**src/rtl/iterative_multiplier_if.sv**
```systemverilog
`default_nettype none
// ============================================================================
// Module      : iterative_multiplier_if
// Description : Handshake/operand bundle for the iterative shift-add
//               multiplier. The master issues start/a/b and observes
//               busy/done/result/multV; the slave is the multiplier itself.
//   start  : request a multiply (master -> slave)
//   a, b   : unsigned multiplicand / multiplier, M bits (master -> slave)
//   busy   : operation iterating (slave -> master)
//   done   : one-cycle pulse, result/multV newly valid (slave -> master)
//   result : low M bits of a*b (slave -> master)
//   multV  : full product does not fit in M bits (slave -> master)
// Revision    : 1.0 - initial release
// ============================================================================
interface iterative_multiplier_if #(
  parameter int M = 4
);
  logic         start;
  logic [M-1:0] a;
  logic [M-1:0] b;
  logic         busy;
  logic         done;
  logic [M-1:0] result;
  logic         multV;

  modport master (
    output start, a, b,
    input  busy, done, result, multV
  );

  modport slave (
    input  start, a, b,
    output busy, done, result, multV
  );
endinterface
`default_nettype wire

```
**src/rtl/iterative_multiplier.sv**
```systemverilog
`default_nettype none
// ============================================================================
// Module      : iterative_multiplier
// Description : Multi-cycle unsigned shift-add multiplier. One partial
//               product is accumulated per clock; an M-bit operation takes M
//               iterations followed by a single DONE cycle.
//   clk    : system clock, rising edge
//   reset  : synchronous, active-high reset
//   bus    : slave side of iterative_multiplier_if (start/a/b in,
//            busy/done/result/multV out)
// Revision    : 1.0 - initial release
// ============================================================================
module iterative_multiplier #(
  parameter int M = 4
) (
  input  logic                  clk,
  input  logic                  reset,
  iterative_multiplier_if.slave bus
);

  localparam int CW = $clog2(M);

  typedef enum logic [1:0] {
    IDLE = 2'd0,
    RUN  = 2'd1,
    DONE = 2'd2
  } state_t;

  state_t         state;
  state_t         state_next;

  logic [2*M-1:0] mcand;      // multiplicand, widened so left shifts keep every bit
  logic [M-1:0]   mplier;     // multiplier, LSB selects the current partial product
  logic [2*M-1:0] acc;
  logic [2*M-1:0] acc_sum;
  logic [CW-1:0]  cnt;
  logic [M-1:0]   result_q;
  logic           multv_q;
  logic           accept;
  logic           last_iter;

  // A new operation may only be taken when nothing is in flight.
  assign accept    = bus.start && ((state == IDLE) || (state == DONE));
  assign last_iter = (cnt == CW'(M - 1));
  assign acc_sum   = acc + (mplier[0] ? mcand : '0);

  always_ff @(posedge clk) begin
    if (reset) begin
      state <= IDLE;
    end else begin
      state <= state_next;
    end
  end

  always_comb begin
    state_next = state;
    case (state)
      IDLE:    if (accept) state_next = RUN;
      RUN:     if (last_iter) state_next = DONE;
      DONE:    state_next = accept ? RUN : IDLE;
      default: state_next = IDLE;
    endcase
  end

  always_ff @(posedge clk) begin
    if (reset) begin
      mcand    <= '0;
      mplier   <= '0;
      acc      <= '0;
      cnt      <= '0;
      result_q <= '0;
      multv_q  <= 1'b0;
    end else if (accept) begin
      mcand  <= {{M{1'b0}}, bus.a};
      mplier <= bus.b;
      acc    <= '0;
      cnt    <= '0;
    end else if (state == RUN) begin
      acc    <= acc_sum;
      mcand  <= mcand << 1;
      mplier <= mplier >> 1;
      cnt    <= cnt + CW'(1);
      // Outputs are only touched on the final iteration so partial products
      // never become visible.
      if (last_iter) begin
        result_q <= acc_sum[M-1:0];
        multv_q  <= |acc_sum[2*M-1:M];
      end
    end
  end

  assign bus.busy   = (state == RUN);
  assign bus.done   = (state == DONE);
  assign bus.result = result_q;
  assign bus.multV  = multv_q;

endmodule
`default_nettype wire

```
**src/flat_wrapper.sv**
```systemverilog
// flat-port wrapper written by rule: the top's interface ports become plain ports
module iterative_multiplier_flat 
#(
  parameter int M = 4
)
  (clk, reset, bus_start, bus_a, bus_b, bus_busy, bus_done, bus_result, bus_multV);
  iterative_multiplier_if #(.M(M)) bus_i ();
  input  logic clk;
  input  logic reset;
  input wire logic [$bits(bus_i.start)-1:0] bus_start;
  input wire logic [$bits(bus_i.a)-1:0] bus_a;
  input wire logic [$bits(bus_i.b)-1:0] bus_b;
  output wire logic [$bits(bus_i.busy)-1:0] bus_busy;
  output wire logic [$bits(bus_i.done)-1:0] bus_done;
  output wire logic [$bits(bus_i.result)-1:0] bus_result;
  output wire logic [$bits(bus_i.multV)-1:0] bus_multV;
  assign bus_i.start = bus_start;
  assign bus_i.a = bus_a;
  assign bus_i.b = bus_b;
  assign bus_busy = bus_i.busy;
  assign bus_done = bus_i.done;
  assign bus_result = bus_i.result;
  assign bus_multV = bus_i.multV;
  iterative_multiplier #(.M(M)) u_core (.clk(clk), .reset(reset), .bus(bus_i));
endmodule
```
**config.mk**
```make
export PLATFORM = ihp-sg13g2
export DESIGN_NAME = iterative_multiplier_flat
export DESIGN_NICKNAME = d
export VERILOG_FILES = /design/src/rtl/iterative_multiplier_if.sv /design/src/rtl/iterative_multiplier.sv /design/src/flat_wrapper.sv
export SDC_FILE = /design/constraint.sdc
export NUM_CORES = 1
export LEC_CHECK = 0
export ABC_AREA = 0
export ABC_CLOCK_PERIOD_IN_PS = 1450
export BUFFER_PORTS_ARGS = -buffer_cell sg13g2_buf_1
export CORE_UTILIZATION = 50
export CTS_CLUSTER_DIAMETER = 80
export CTS_CLUSTER_SIZE = 4
export DETAILED_ROUTE_END_ITERATION = 6
export PLACE_DENSITY = 0.78
export SLEW_MARGIN = 10
export SYNTH_ARGS = -nofsm -noshare
export SYNTH_HDL_FRONTEND = slang
export SYNTH_SLANG_ARGS = --single-unit
export TNS_END_PERCENT = 30
```
**constraint.sdc**
```tcl
create_clock -name clk -period 1.45 [get_ports clk]
set_clock_uncertainty 0.15 [all_clocks]
set_input_delay 0.0725 -clock clk [delete_from_list [all_inputs] [get_ports clk]]
set_output_delay 0.0725 -clock clk [all_outputs]
set_load 0.01 [all_outputs]
```
# Yosys cells after proc, flatten, opt, wreduce, memory -nomap -nowiden
# Index checks and enable logic that the tools add are counted.
word_totals:
  ff_bits: 29
  inputBits: 11
  out_inout_bits: 7
  wordCells: 33
classes:
  n_addsub: 2
  n_eq_ne: 5
  mux: 9
  bitwise_logic: 1
  reduce_logical: 8
ops:
  columns: ["op", "n"]
  rows:
  - ["$mux W4", 4]
  - ["$add A8 B8 Y8", 1]
  - ["$mux W8", 1]
  - ["$pmux W2 S3", 1]
  - ["$eq A2 B2 Y1 const B", 2]
  - ["$mux W2", 2]
  - ["$ne A2 B1 Y1 const B", 2]
  - ["$reduce_or A4 Y1", 1]
  - ["$reduce_and A3 Y1", 1]
  - ["$add A2 B1 Y2 const B", 1]
  - ["$eq A2 B1 Y1 const B", 1]
  - ["$logic_not A2 Y1", 1]
  - ["$reduce_and A2 Y1", 1]
  - ["$reduce_bool A2 Y1", 1]
  - ["$reduce_or A2 Y1", 1]
  - ["$logic_and A1 B1 Y1", 1]
  - ["$logic_or A1 B1 Y1", 1]
  - ["$mux W1", 1]
  - ["$not A1 Y1", 1]

# Depth between registers and ports, before layout
# Gate-level depths: netlist (run 1).
logic_depth:
  word_depth: 5
  depth_mapped: 10
  depth_no_buf: 8

# Least setup slack after synthesis (run 1)
# OpenSTA, ideal clock, no wires.
synth_path:
  path_type: "reg-to-reg"
  from: "reg u_core.mcand[1]"
  to: "reg u_core.acc[7]"
  setup_time_ps: 124
  t_arrival_ps: 1264
  required_time_ps: 1176
  path_slack_ps: -88
  path_stages_with_launch: 9
  n_path_buf: 0
  period_less_slack_ps: 1538
  cell_sequence: "dfrbpq_1 -> a22oi_1 -> o21ai_1 -> a21oi_2 -> o21ai_1 -> and2_2 -> a221oi_1 -> nand2b_1 -> or4_1"
synth_via:
  elab_chain_len: 2
synth_lines:
  columns: ["item", "line", "source"]
  rows:
  - ["from (decl)", "iterative_multiplier.sv:32", "logic [2*M-1:0] mcand;"]
  - ["from (signal assigned)", "iterative_multiplier.sv:74", "mcand <= {{M{1'b0}}, bus.a};"]
  - ["from (signal assigned)", "iterative_multiplier.sv:80", "mcand <= mcand << 1;"]
  - ["$mux W8", "iterative_multiplier.sv:45", "assign acc_sum = acc + (mplier[0] ? mcand : '0);"]
  - ["$add A8 B8 Y8", "iterative_multiplier.sv:45", null]
  - ["to (signal assigned)", "iterative_multiplier.sv:79", "acc <= acc_sum;"]
  - ["to (decl)", "iterative_multiplier.sv:34", "logic [2*M-1:0] acc;"]
# Every way passes these cells.
# A chain may end at the register's enable or synchronous reset.

# Worst setup path in the final report (run 1)
layout_path:
  from: "reg u_core.acc[0]"
  to: "reg u_core.multv_q (netlist: u_core.bus.multV)"
layout_via:
  elab_chain_len: 2
layout_lines:
  columns: ["item", "line", "source"]
  rows:
  - ["$add A8 B8 Y8", "iterative_multiplier.sv:45", null]
  - ["$reduce_or A4 Y1", "iterative_multiplier.sv:87", "multv_q <= |acc_sum[2*M-1:M];"]
  - ["to (signal assigned)", "iterative_multiplier.sv:87", null]
  - ["to (decl)", "iterative_multiplier.sv:38", "logic multv_q;"]
# Every way passes these cells.

==> flow_summary.toml, run 1 <==
[sta]
rsz0062_at_grt = "true"
hold_viol = 0
drv_fanout = 0
finalCritPeriodShare_pct = 111.7
final-setup-viol-count = 9
fin_ws_ps = -169.1
fmax_ghz = 0.6176
tightest_slew_ps = 216.4
slew_viol_final = 0
period_minus_slack_ps = 1619
max_slew_margin_pct = 91.37

[pwr]
p_sw_share_pct = 18.64
power_switching_uw = 330.7
p_leak_uw = 0.1667
power_uw = 1774
clkPwrFrac_pct = 26.9
internal-power_uw = 1443
peakVddDrop_v = 0.003860
comb_power_share_pct = 9.7
seq_power_share_pct = 63.3
power_density_mw_per_mm2 = 379.9

[clock_tree]
htree_levels = 3
clock-sinks = 29
path_clk_slew_ps = 40
cts_buffers = 9
clock_latency_ps = 230
cts_max_path_buffers = 2
cts_tree = "done"
root_buffer = "buf_4"

[die]
die_x_um = 119.8
tap_cells = 0
coreArea_mm2 = 0.007025
start_util_pct = 51.21
ioPinCount = 18
row_count = 22
die_area_mm2 = 0.01436
die_y_um = 119.8

[detailed_routing]
routed_via_density = 5.643
vias = 2150
wl_per_cell_um = 19.09
first_pass_iters = 4
ant_nets = 0
drcViolationCount = 0
drt-initial-drc-count = 155
drt-total-wl_um = 7272

[yosys]
syn-instance-count = 263
syn_area_mm2 = 0.003598
yosysSeqAreaShare_pct = 39.49
synth_area_per_cell_um2 = 13.68
yosysUniqueCellTypes = 30
synth_warnings = 1
ys_seq_elements = 29

[critical_path]
endpoint_kind = "flip-flop"
critPathRequiredTime_ps = 1400
critPathLaunch = "u_core.acc[0]"
endpoint = "u_core.bus.multV"
reg2reg_depth = 9
critPathKind = "flip-flop to flip-flop"
timing.rr.start = "u_core.acc[0]"
worst-path-max-fanout = 7
critPathLaunchType = "flip-flop"
regToRegSetupSlack_ps = -170
r2r_end = "u_core.bus.multV"
cp.arrival_ps = 1570

[final_layout]
stdcell_area_mm2 = 0.004670
num_antenna_cells = 0
drive_gt1_share_pct = 9.186
final_nets = 387
area_delta_synth_final_pct = 29.80

[global_route]
grt_pass1_wl_um = 12100
grt_max_degree = 9
antenna_found_initial = 0
grt_use_total_pct = 7.533
grt_pass1_vias = 2128
grt_overflow = 0

[hold_path]
hold_class = "input pin to flip-flop"

[place]
gp_congestion = 0.4818
place_area_mm2 = 0.004180
port_buffers = 17
dp_hpwl_um = 5134
pre_cts_slack_ps = -139.0

[job]
cap_violations = 0

[status]
violations = "setup timing"
outcome = "finished, violations left"
## final cells by class
type / count / area [µm²]
Multi-Input combinational cell: 212 / 2085
Clock inverter: 3 / 16.33
Fill cell: 376 / 2355
Tie cell: 29 / 210.5
Timing Repair Buffer: 90 / 743.9
Sequential cell: 29 / 1428
Clock buffer: 13 / 159.7
Inverter: 5 / 27.22
## worst min path at each step
stage	from	end	slack, ps	cells past startpoint
after floorplan	bus_b[2]	u_core.mplier[2]	40	2
after global placement	bus_b[2]	u_core.mplier[2]	100	3
after detailed placement	bus_b[2]	u_core.mplier[2]	110	3
after CTS	bus_start	u_core.acc[6]	5	4
after global routing	bus_start	u_core.acc[6]	50	4
final	bus_start	u_core.acc[6]	20	4
## registers in the layout (all words and copies together), names as in the netlist
signal and cells:
u_core.acc 8, u_core.bus.multV 1, u_core.bus.result 4, u_core.cnt 2, u_core.mcand 8, u_core.mplier 4
u_core.state 2
## cell usage after synthesis (all sizes together)
library cell	instances	area share, %
tiehi	1	0.20
nand3b	6	2.1
or4	4	1.6
nand4	3	0.91
nor3	8	2.0
a21o	3	1.1
a22oi	3	0.90
nand2b	7	1.8
or3	3	1.2
a21oi	24	6.4
and2	10	2.6
nor4	5	1.5
and3	3	1.1
inv	5	0.76
a221oi	4	1.6
xor2	7	2.8
xnor2	10	4.0
mux2	1	0.50
nand3	8	2.0
nor2b	6	1.5
o21ai	13	3.3
nor2	51	10
dfrbpq	29	39
nand2	27	5.4
buf	16	3.2
or2	5	1.3
and4	1	0.40
## routing by layer
| layer | wire (µm) | global-route usage, % | part of all wire (%) |
|---|---|---|---|
| Metal2 | 4042 | 20.17 | 56 |
| Metal4 | 389 | 0.1997 | 5.3 |
| Metal3 | 2840 | 10.93 | 39 |
| Metal5 | 0 | 0 | 0 |
## power groups by stage
stage	clock (µW)	combinational, µW	sequential [µW]
4_1_cts	485	162	1120
5_1_grt	518	193	1120
3_3_place_gp	0	139	1140
2_1_floorplan	0	88.9	1130
3_5_place_dp	0	142	1140
6_report	478	173	1120
## layout by cell type, fill, tap and decap left out, types with 7 or more instances in the layout
cell type,n
buf_1,80
buf_4,9
inv_1,8
dfrbpq_1,25
o21ai_1,13
and2_1,9
dlygate4sd3_1,9
a21oi_1,21
xor2_1,7
nand3_1,8
tiehi,29
nand2_1,26
nor2_1,49
xnor2_1,10
## kinds of logic (layout without fill, tap and decap cells)
logic type	count (synthesis)	after routing	synth area share, %
xor gates and xnor gates	17	17	6.859
other	1	29	0.2017
buffers and inverters	21	111	3.984
muxes	1	1	0.5043
DFF	29	29	39.49
and+or+nand+nor	147	147	35.76
AOI/OAI and AO/OA	47	47	13.21
## critical path, stage by stage, from the launching register on
cell	delay (ps)
dfrbpq_2	200
a22oi_1	90
o21ai_1	220
a21oi_2	180
buf_1	110
nor3_2	140
nor2_2	90
mux2_1	150
a21oi_1	70
o21ai_1	100
## repair_timing
action / CTS / global route
resized for setup: 6 / 4
hold buffers: 9 / 0
pin swaps: 11 / 10
endpoints found under the hold margin: 9 / 0
setup buffers: 14 / 2
endpoints found under the setup margin: 5 / 9
## stage by stage
stage / utilization [%] / hold slack [ps] / TNS, ps / std cells
floorplan: - / 40.15 / -53.31 / 291
global placement: 59.50 / 104.0 / -326.2 / 340
detailed placement: 59.50 / 107.0 / -514.4 / 340
CTS: 66.04 / 5.050 / -360.3 / 379
global route: 66.48 / 48.57 / -1623 / 381
finish: 66.48 / 22.63 / -833.4 / 381
Note: power is estimated with default switching activity, not from simulation.
==> run 2: changes to the inputs <==
--- a/config.mk
+++ b/config.mk
@@ -12,7 +12,7 @@
 export CTS_CLUSTER_DIAMETER = 80
 export CTS_CLUSTER_SIZE = 4
 export DETAILED_ROUTE_END_ITERATION = 6
-export PLACE_DENSITY = 0.78
+export PLACE_DENSITY = 0.7
 export SLEW_MARGIN = 10
 export SYNTH_ARGS = -nofsm -noshare
 export SYNTH_HDL_FRONTEND = slang
==> flow_summary.toml, run 2 (synthesis gave the netlist of run 1 again) <==
[status]
outcome = "finished, violations left"
violations = "setup timing"

[final_layout]
final_common_cell = "buf_1"
finish.utilization_pct = 65.93
reg.largest.list = "u_core.acc x8, u_core.mcand x8"
num_antenna_cells = 0
drive_gt1_share_pct = 9.284
layout_common_cells = "buf_1, nor2_1, tiehi, nand2_1, dfrbpq_1"
area_delta_synth_final_pct = 28.74
stdcell_area_mm2 = 0.004632
final_nets = 383

[place]
port_buffers = 17
gp_congestion = 0.4755
dp_hpwl_um = 5381
place_area_mm2 = 0.004218

[die]
ioPinCount = 18
die_y_um = 119.8
start_util_pct = 51.21
coreArea_mm2 = 0.007025
die_area_mm2 = 0.01436
die_x_um = 119.8
row_count = 22
tap_cells = 0

[critical_path]
path_cells = "buf_2, and2_1, a221oi_1, o21ai_1, nand3_1, o21ai_1, a221oi_1, nand2b_1, or4_1"
critPathRequiredTime_ps = 1400
critPathKind = "flip-flop to flip-flop"
endpoint_kind = "flip-flop"
cp.arrival_ps = 1550
worst-path-max-fanout = 5
critPathLaunchType = "flip-flop"
crit_slowest_cell = "dfrbpq_2"
max_stage_delay_ps = 210

[hold_path]
hold_class = "input pin to flip-flop"

[job]
cap_violations = 0

[sta]
drv_fanout = 0
fmax_ghz = 0.6274
slew_viol_final = 0
hold_viol = 0
final-setup-viol-count = 5
whs_ps = 27.51
fin_ws_ps = -143.8
max_slew_margin_pct = 87.94
period_minus_slack_ps = 1594
rsz0062_at_grt = "true"
finalCritPeriodShare_pct = 109.9
tightest_slew_ps = 302.4
tns_ps = -398.0

[clock_tree]
clock_latency_ps = 220
cts_buffers = 9
cts_max_path_buffers = 2
cts_tree = "done"
root_buffer = "buf_4"
path_clk_slew_ps = 40
htree_levels = 3
clock-sinks = 29

[global_route]
grt_pass1_vias = 2053
grt_use_total_pct = 7.475
grt_pass1_wl_um = 12020
grt_overflow = 0
grt_max_degree = 9
antenna_found_initial = 0

[detailed_routing]
vias = 2094
drcViolationCount = 0
drt-total-wl_um = 7207
wl_per_cell_um = 19.12
ant_nets = 0
drt-initial-drc-count = 151
first_pass_iters = 4
routed_via_density = 5.554

[pwr]
p_leak_uw = 0.1658
power_density_mw_per_mm2 = 381.2
power_uw = 1766
peakVddDrop_v = 0.005094
run 2: per-stage QoR:
step	setup WS (ps)	cells
finish	-143.8	377
global placement	-100.1	344
floorplan	-53.31	291
detailed placement	-151.2	344
global route	-292.1	377
CTS	-131.0	374
run 2: cell type report:
type,count,area [µm²]
Fill cell,381,2393
Multi-Input combinational cell,212,2063
Sequential cell,29,1428
Timing Repair Buffer,86,727.6
Tie cell,29,210.5
Clock buffer,13,159.7
Inverter,5,27.22
Clock inverter,3,16.33
run 2: worst max-delay path, delay by kind of cell (launching register included):
family	cells	cell delay, ps
compound gates	4	540
buf+inv	1	80
flops	1	210
simple gates	4	490
run 2: path summary, 6_finish.rpt:
kind                         from                    to  slack [ps]  cells past startpoint
max reg2reg         u_core.acc[1]         u_core.acc[7]        -140                      9
min reg2reg  u_core.bus.result[1]  u_core.bus.result[1]         160                      2
max                 u_core.acc[1]         u_core.acc[7]        -140                      9
min                     bus_start         u_core.acc[6]          30                      4
run 2: what timing repair did:
item / 4_1_cts / 5_1_grt
gates resized for setup: 6 / 2
setup endpoints to repair: 6 / 6
hold buffers: 9 / 0
endpoints found under the hold margin: 10 / 0
setup buffers: 5 / 3
pin swaps: 17 / 12
run 2: where the power goes:
part	switching, µW	internal (µW)
Sequential	14.0	1110
Combinational	98.5	67.9
Clock	211	264
run 2: layer usage:
layer | GRT usage [%] | up-vias | wire length [µm]
Metal5 | 0 | - | 0
Metal1 | - | 1107 | -
Metal4 | 0 | 0 | 308
Metal2 | 19.80 | 927 | 4001
Metal3 | 11.16 | 60 | 2896
==> run 3: changes to the inputs <==
--- a/config.mk
+++ b/config.mk
@@ -5,14 +5,15 @@
 export SDC_FILE = /design/constraint.sdc
 export NUM_CORES = 1
 export LEC_CHECK = 0
-export ABC_AREA = 0
+export ABC_AREA = 1
 export ABC_CLOCK_PERIOD_IN_PS = 1450
 export BUFFER_PORTS_ARGS = -buffer_cell sg13g2_buf_1
 export CORE_UTILIZATION = 50
+export CTS_BUF_LIST = sg13g2_buf_16
 export CTS_CLUSTER_DIAMETER = 80
 export CTS_CLUSTER_SIZE = 4
 export DETAILED_ROUTE_END_ITERATION = 6
-export PLACE_DENSITY = 0.7
+export PLACE_DENSITY = 0.72
 export SLEW_MARGIN = 10
 export SYNTH_ARGS = -nofsm -noshare
 export SYNTH_HDL_FRONTEND = slang
==> flow_summary.toml, run 3 <==
[status]
outcome = "finished, violations left"
violations = "hold timing"

[pwr]
power_density_mw_per_mm2 = 671.8
internal-power_uw = 2095
comb_power_share_pct = 5.7
clkPwrFrac_pct = 48.0
seq_power_share_pct = 46.2
power_uw = 2502
power_switching_uw = 407.0
p_sw_share_pct = 16.26
p_leak_uw = 0.1226
peakVddDrop_v = 0.006132

[sta]
tightest_slew_ps = 270.9
fmax_ghz = 0.6914
drv_fanout = 0
slew_viol_final = 0
finalCritPeriodShare_pct = 99.74
rsz0062_at_grt = "true"
whs_ps = -0.5330
fin_ws_ps = 3.757
hold_viol = 1
period_minus_slack_ps = 1446
final-setup-viol-count = 0
max_slew_margin_pct = 89.20

[yosys]
netlist_top_cells_area = "dfrbpq_1, a21oi_1, o21ai_1, nand3_1, inv_1"
synth_simple_gate_area_share_pct = 18.68
synth_comb_area_leader = "simple AND/OR/NAND/NOR gates"
ys_seq_elements = 29
syn-instance-count = 172
yosysTopAreaCell = "dfrbpq_1"
synth_top_cell_area_share_pct = 52.62
synth_area_per_cell_um2 = 15.70
yosysUniqueCellTypes = 19
synth_xor_area_share_pct = 3.764
synthMuxAreaShare_pct = 0
syn_area_mm2 = 0.002700
synth_commonest_cells = "dfrbpq_1, a21oi_1, o21ai_1"
synth_ff_type = "dfrbpq_1"
synth_warnings = 1
yosysSeqAreaShare_pct = 52.62
synth_compound_area_share_pct = 18.68
yosysMostFrequentCell = "dfrbpq_1"

[critical_path]
reg2reg_depth = 15
path_cells = "nand3_1, o21ai_1, nand2_1, nand2_2, nand2_2, nand2_2, nand2_2, nand2_2, nand2_2, nand2_2, nand2_2, nand2_2, nand2_2, nand2_2, a21oi_1"
cp.arrival_ps = 1330
critPathKind = "flip-flop to flip-flop"
crit_slowest_cell = "dfrbpq_2"
max_stage_delay_ps = 210
critPathLaunchType = "flip-flop"
worst-path-max-fanout = 7
endpoint_kind = "flip-flop"
cpMostUsedCell = "nand2_2"
critPathRequiredTime_ps = 1330

[final_layout]
layout_common_cells = "buf_1, tiehi, dfrbpq_1"
area_delta_synth_final_pct = 37.97
nFillCells = 242
num_antenna_cells = 0
final_common_cell = "buf_1"
reg.largest.list = "u_core.acc x8, u_core.mcand x8"
drive_gt1_share_pct = 11.24
final_nets = 268

[place]
dp_hpwl_um = 3601
pre_cts_slack_ps = -23.70
port_buffers = 17
gp_congestion = 0.4595

[detailed_routing]
drt-total-wl_um = 4973
ant_nets = 0
vias = 1362
drcViolationCount = 0
drt-initial-drc-count = 65
wl_per_cell_um = 19.28
first_pass_iters = 4
routed_via_density = 5.279

[die]
tap_cells = 0
coreArea_mm2 = 0.005240
ioPinCount = 18
row_count = 19
die_y_um = 108.5
die_area_mm2 = 0.01177
start_util_pct = 51.52
die_x_um = 108.5

[global_route]
grt_max_degree = 9
grt_pass1_wl_um = 8244
grt_pass1_vias = 1393
grt_overflow = 0
grt_use_total_pct = 6.343
antenna_found_initial = 0

[clock_tree]
cts_max_path_buffers = 2
root_buffer = "buf_16"
path_clk_slew_ps = 20
htree_levels = 3
cts_tree = "done"
cts_buffers = 9
clock-sinks = 29
clock_latency_ps = 160

[job]
cap_violations = 0

[hold_path]
hold_depth = 2
hold_class = "input pin to flip-flop"
## run 3: cell count changes after synthesis, moves of 6 or more
cell      delta
inv_1       +14
and2_1       -9
nand2_2      +9
nand2_1     -17
xnor2_1      -6
o21ai_1      +9
nand3b_1     -6
buf_1       -12
nor3_1       -6
nor2_1      -40
## run 3: cells by family after synthesis
kind of cell	count (synthesis)
xor+xnor	7
flops	29
simple gates	58
buf+inv	25
compound gates	52
other cells	1
## run 3: power by group through the flow
stage	combinational, µW	clock, µW	sequential, µW
global route	162	1250	1160
finish	144	1200	1160
CTS	139	1220	1160
global placement	123	0	1160
detailed placement	127	0	1160
floorplan	94.6	0	1160
## run 3: timing repair
action                                  CTS  global route
endpoints found under the setup margin    3            11
setup buffers                            14             3
gates resized for setup                   1             7
cloned                                    0             0
pin swaps                                 2             8
hold endpoints to repair                  6             0
hold buffers                              6             0
## run 3: critical path, delay by kind of cell (launching register included)
kind	cells	cell delay, ps
AO/OA/AOI/OAI	2	210
flip-flops	1	210
AND/OR/NAND/NOR	13	760
## run 3: final cells by class
class	count	area, µm²	area share [%]
flip-flops and latches	29	1422	38.19
tie cells	29	210.5	5.650
multi-input cells	117	1121	30.10
inverters	19	103.4	2.776
clock buffers	9	408.2	10.96
clock inverters	3	16.33	0.4384
repair buffers	52	442.7	11.89
## run 3: path summary, 6_finish.rpt
| path | from | end | slack (ps) |
|---|---|---|---|
| worst max-delay path | u_core.mplier[0] | u_core.bus.multV | 4 |
| worst min-delay path | reset | u_core.mplier[2] | -0.5 |
| worst max register to register | u_core.mplier[0] | u_core.bus.multV | 4 |
| worst min register to register | u_core.bus.result[0] | u_core.bus.result[0] | 140 |
## run 3: per-stage QoR
stage	cells	area, µm²	setup TNS [ps]	utilization [%]
final	258	3725	0	71.09
after global routing	258	3725	-377.4	71.09
after CTS	260	3721	0	71.02
after detailed placement	228	3095	-45.98	59.07
after global placement	228	3095	0	59.07
after floorplan	200	2903	0	-
## run 3: per-layer routing
metal,track usage (%),part of all wire [%],routed length [µm]
Metal3,8.502,38,1897
Metal5,0,0,0
Metal2,18.05,58,2897
Metal4,0.2033,3.6,178
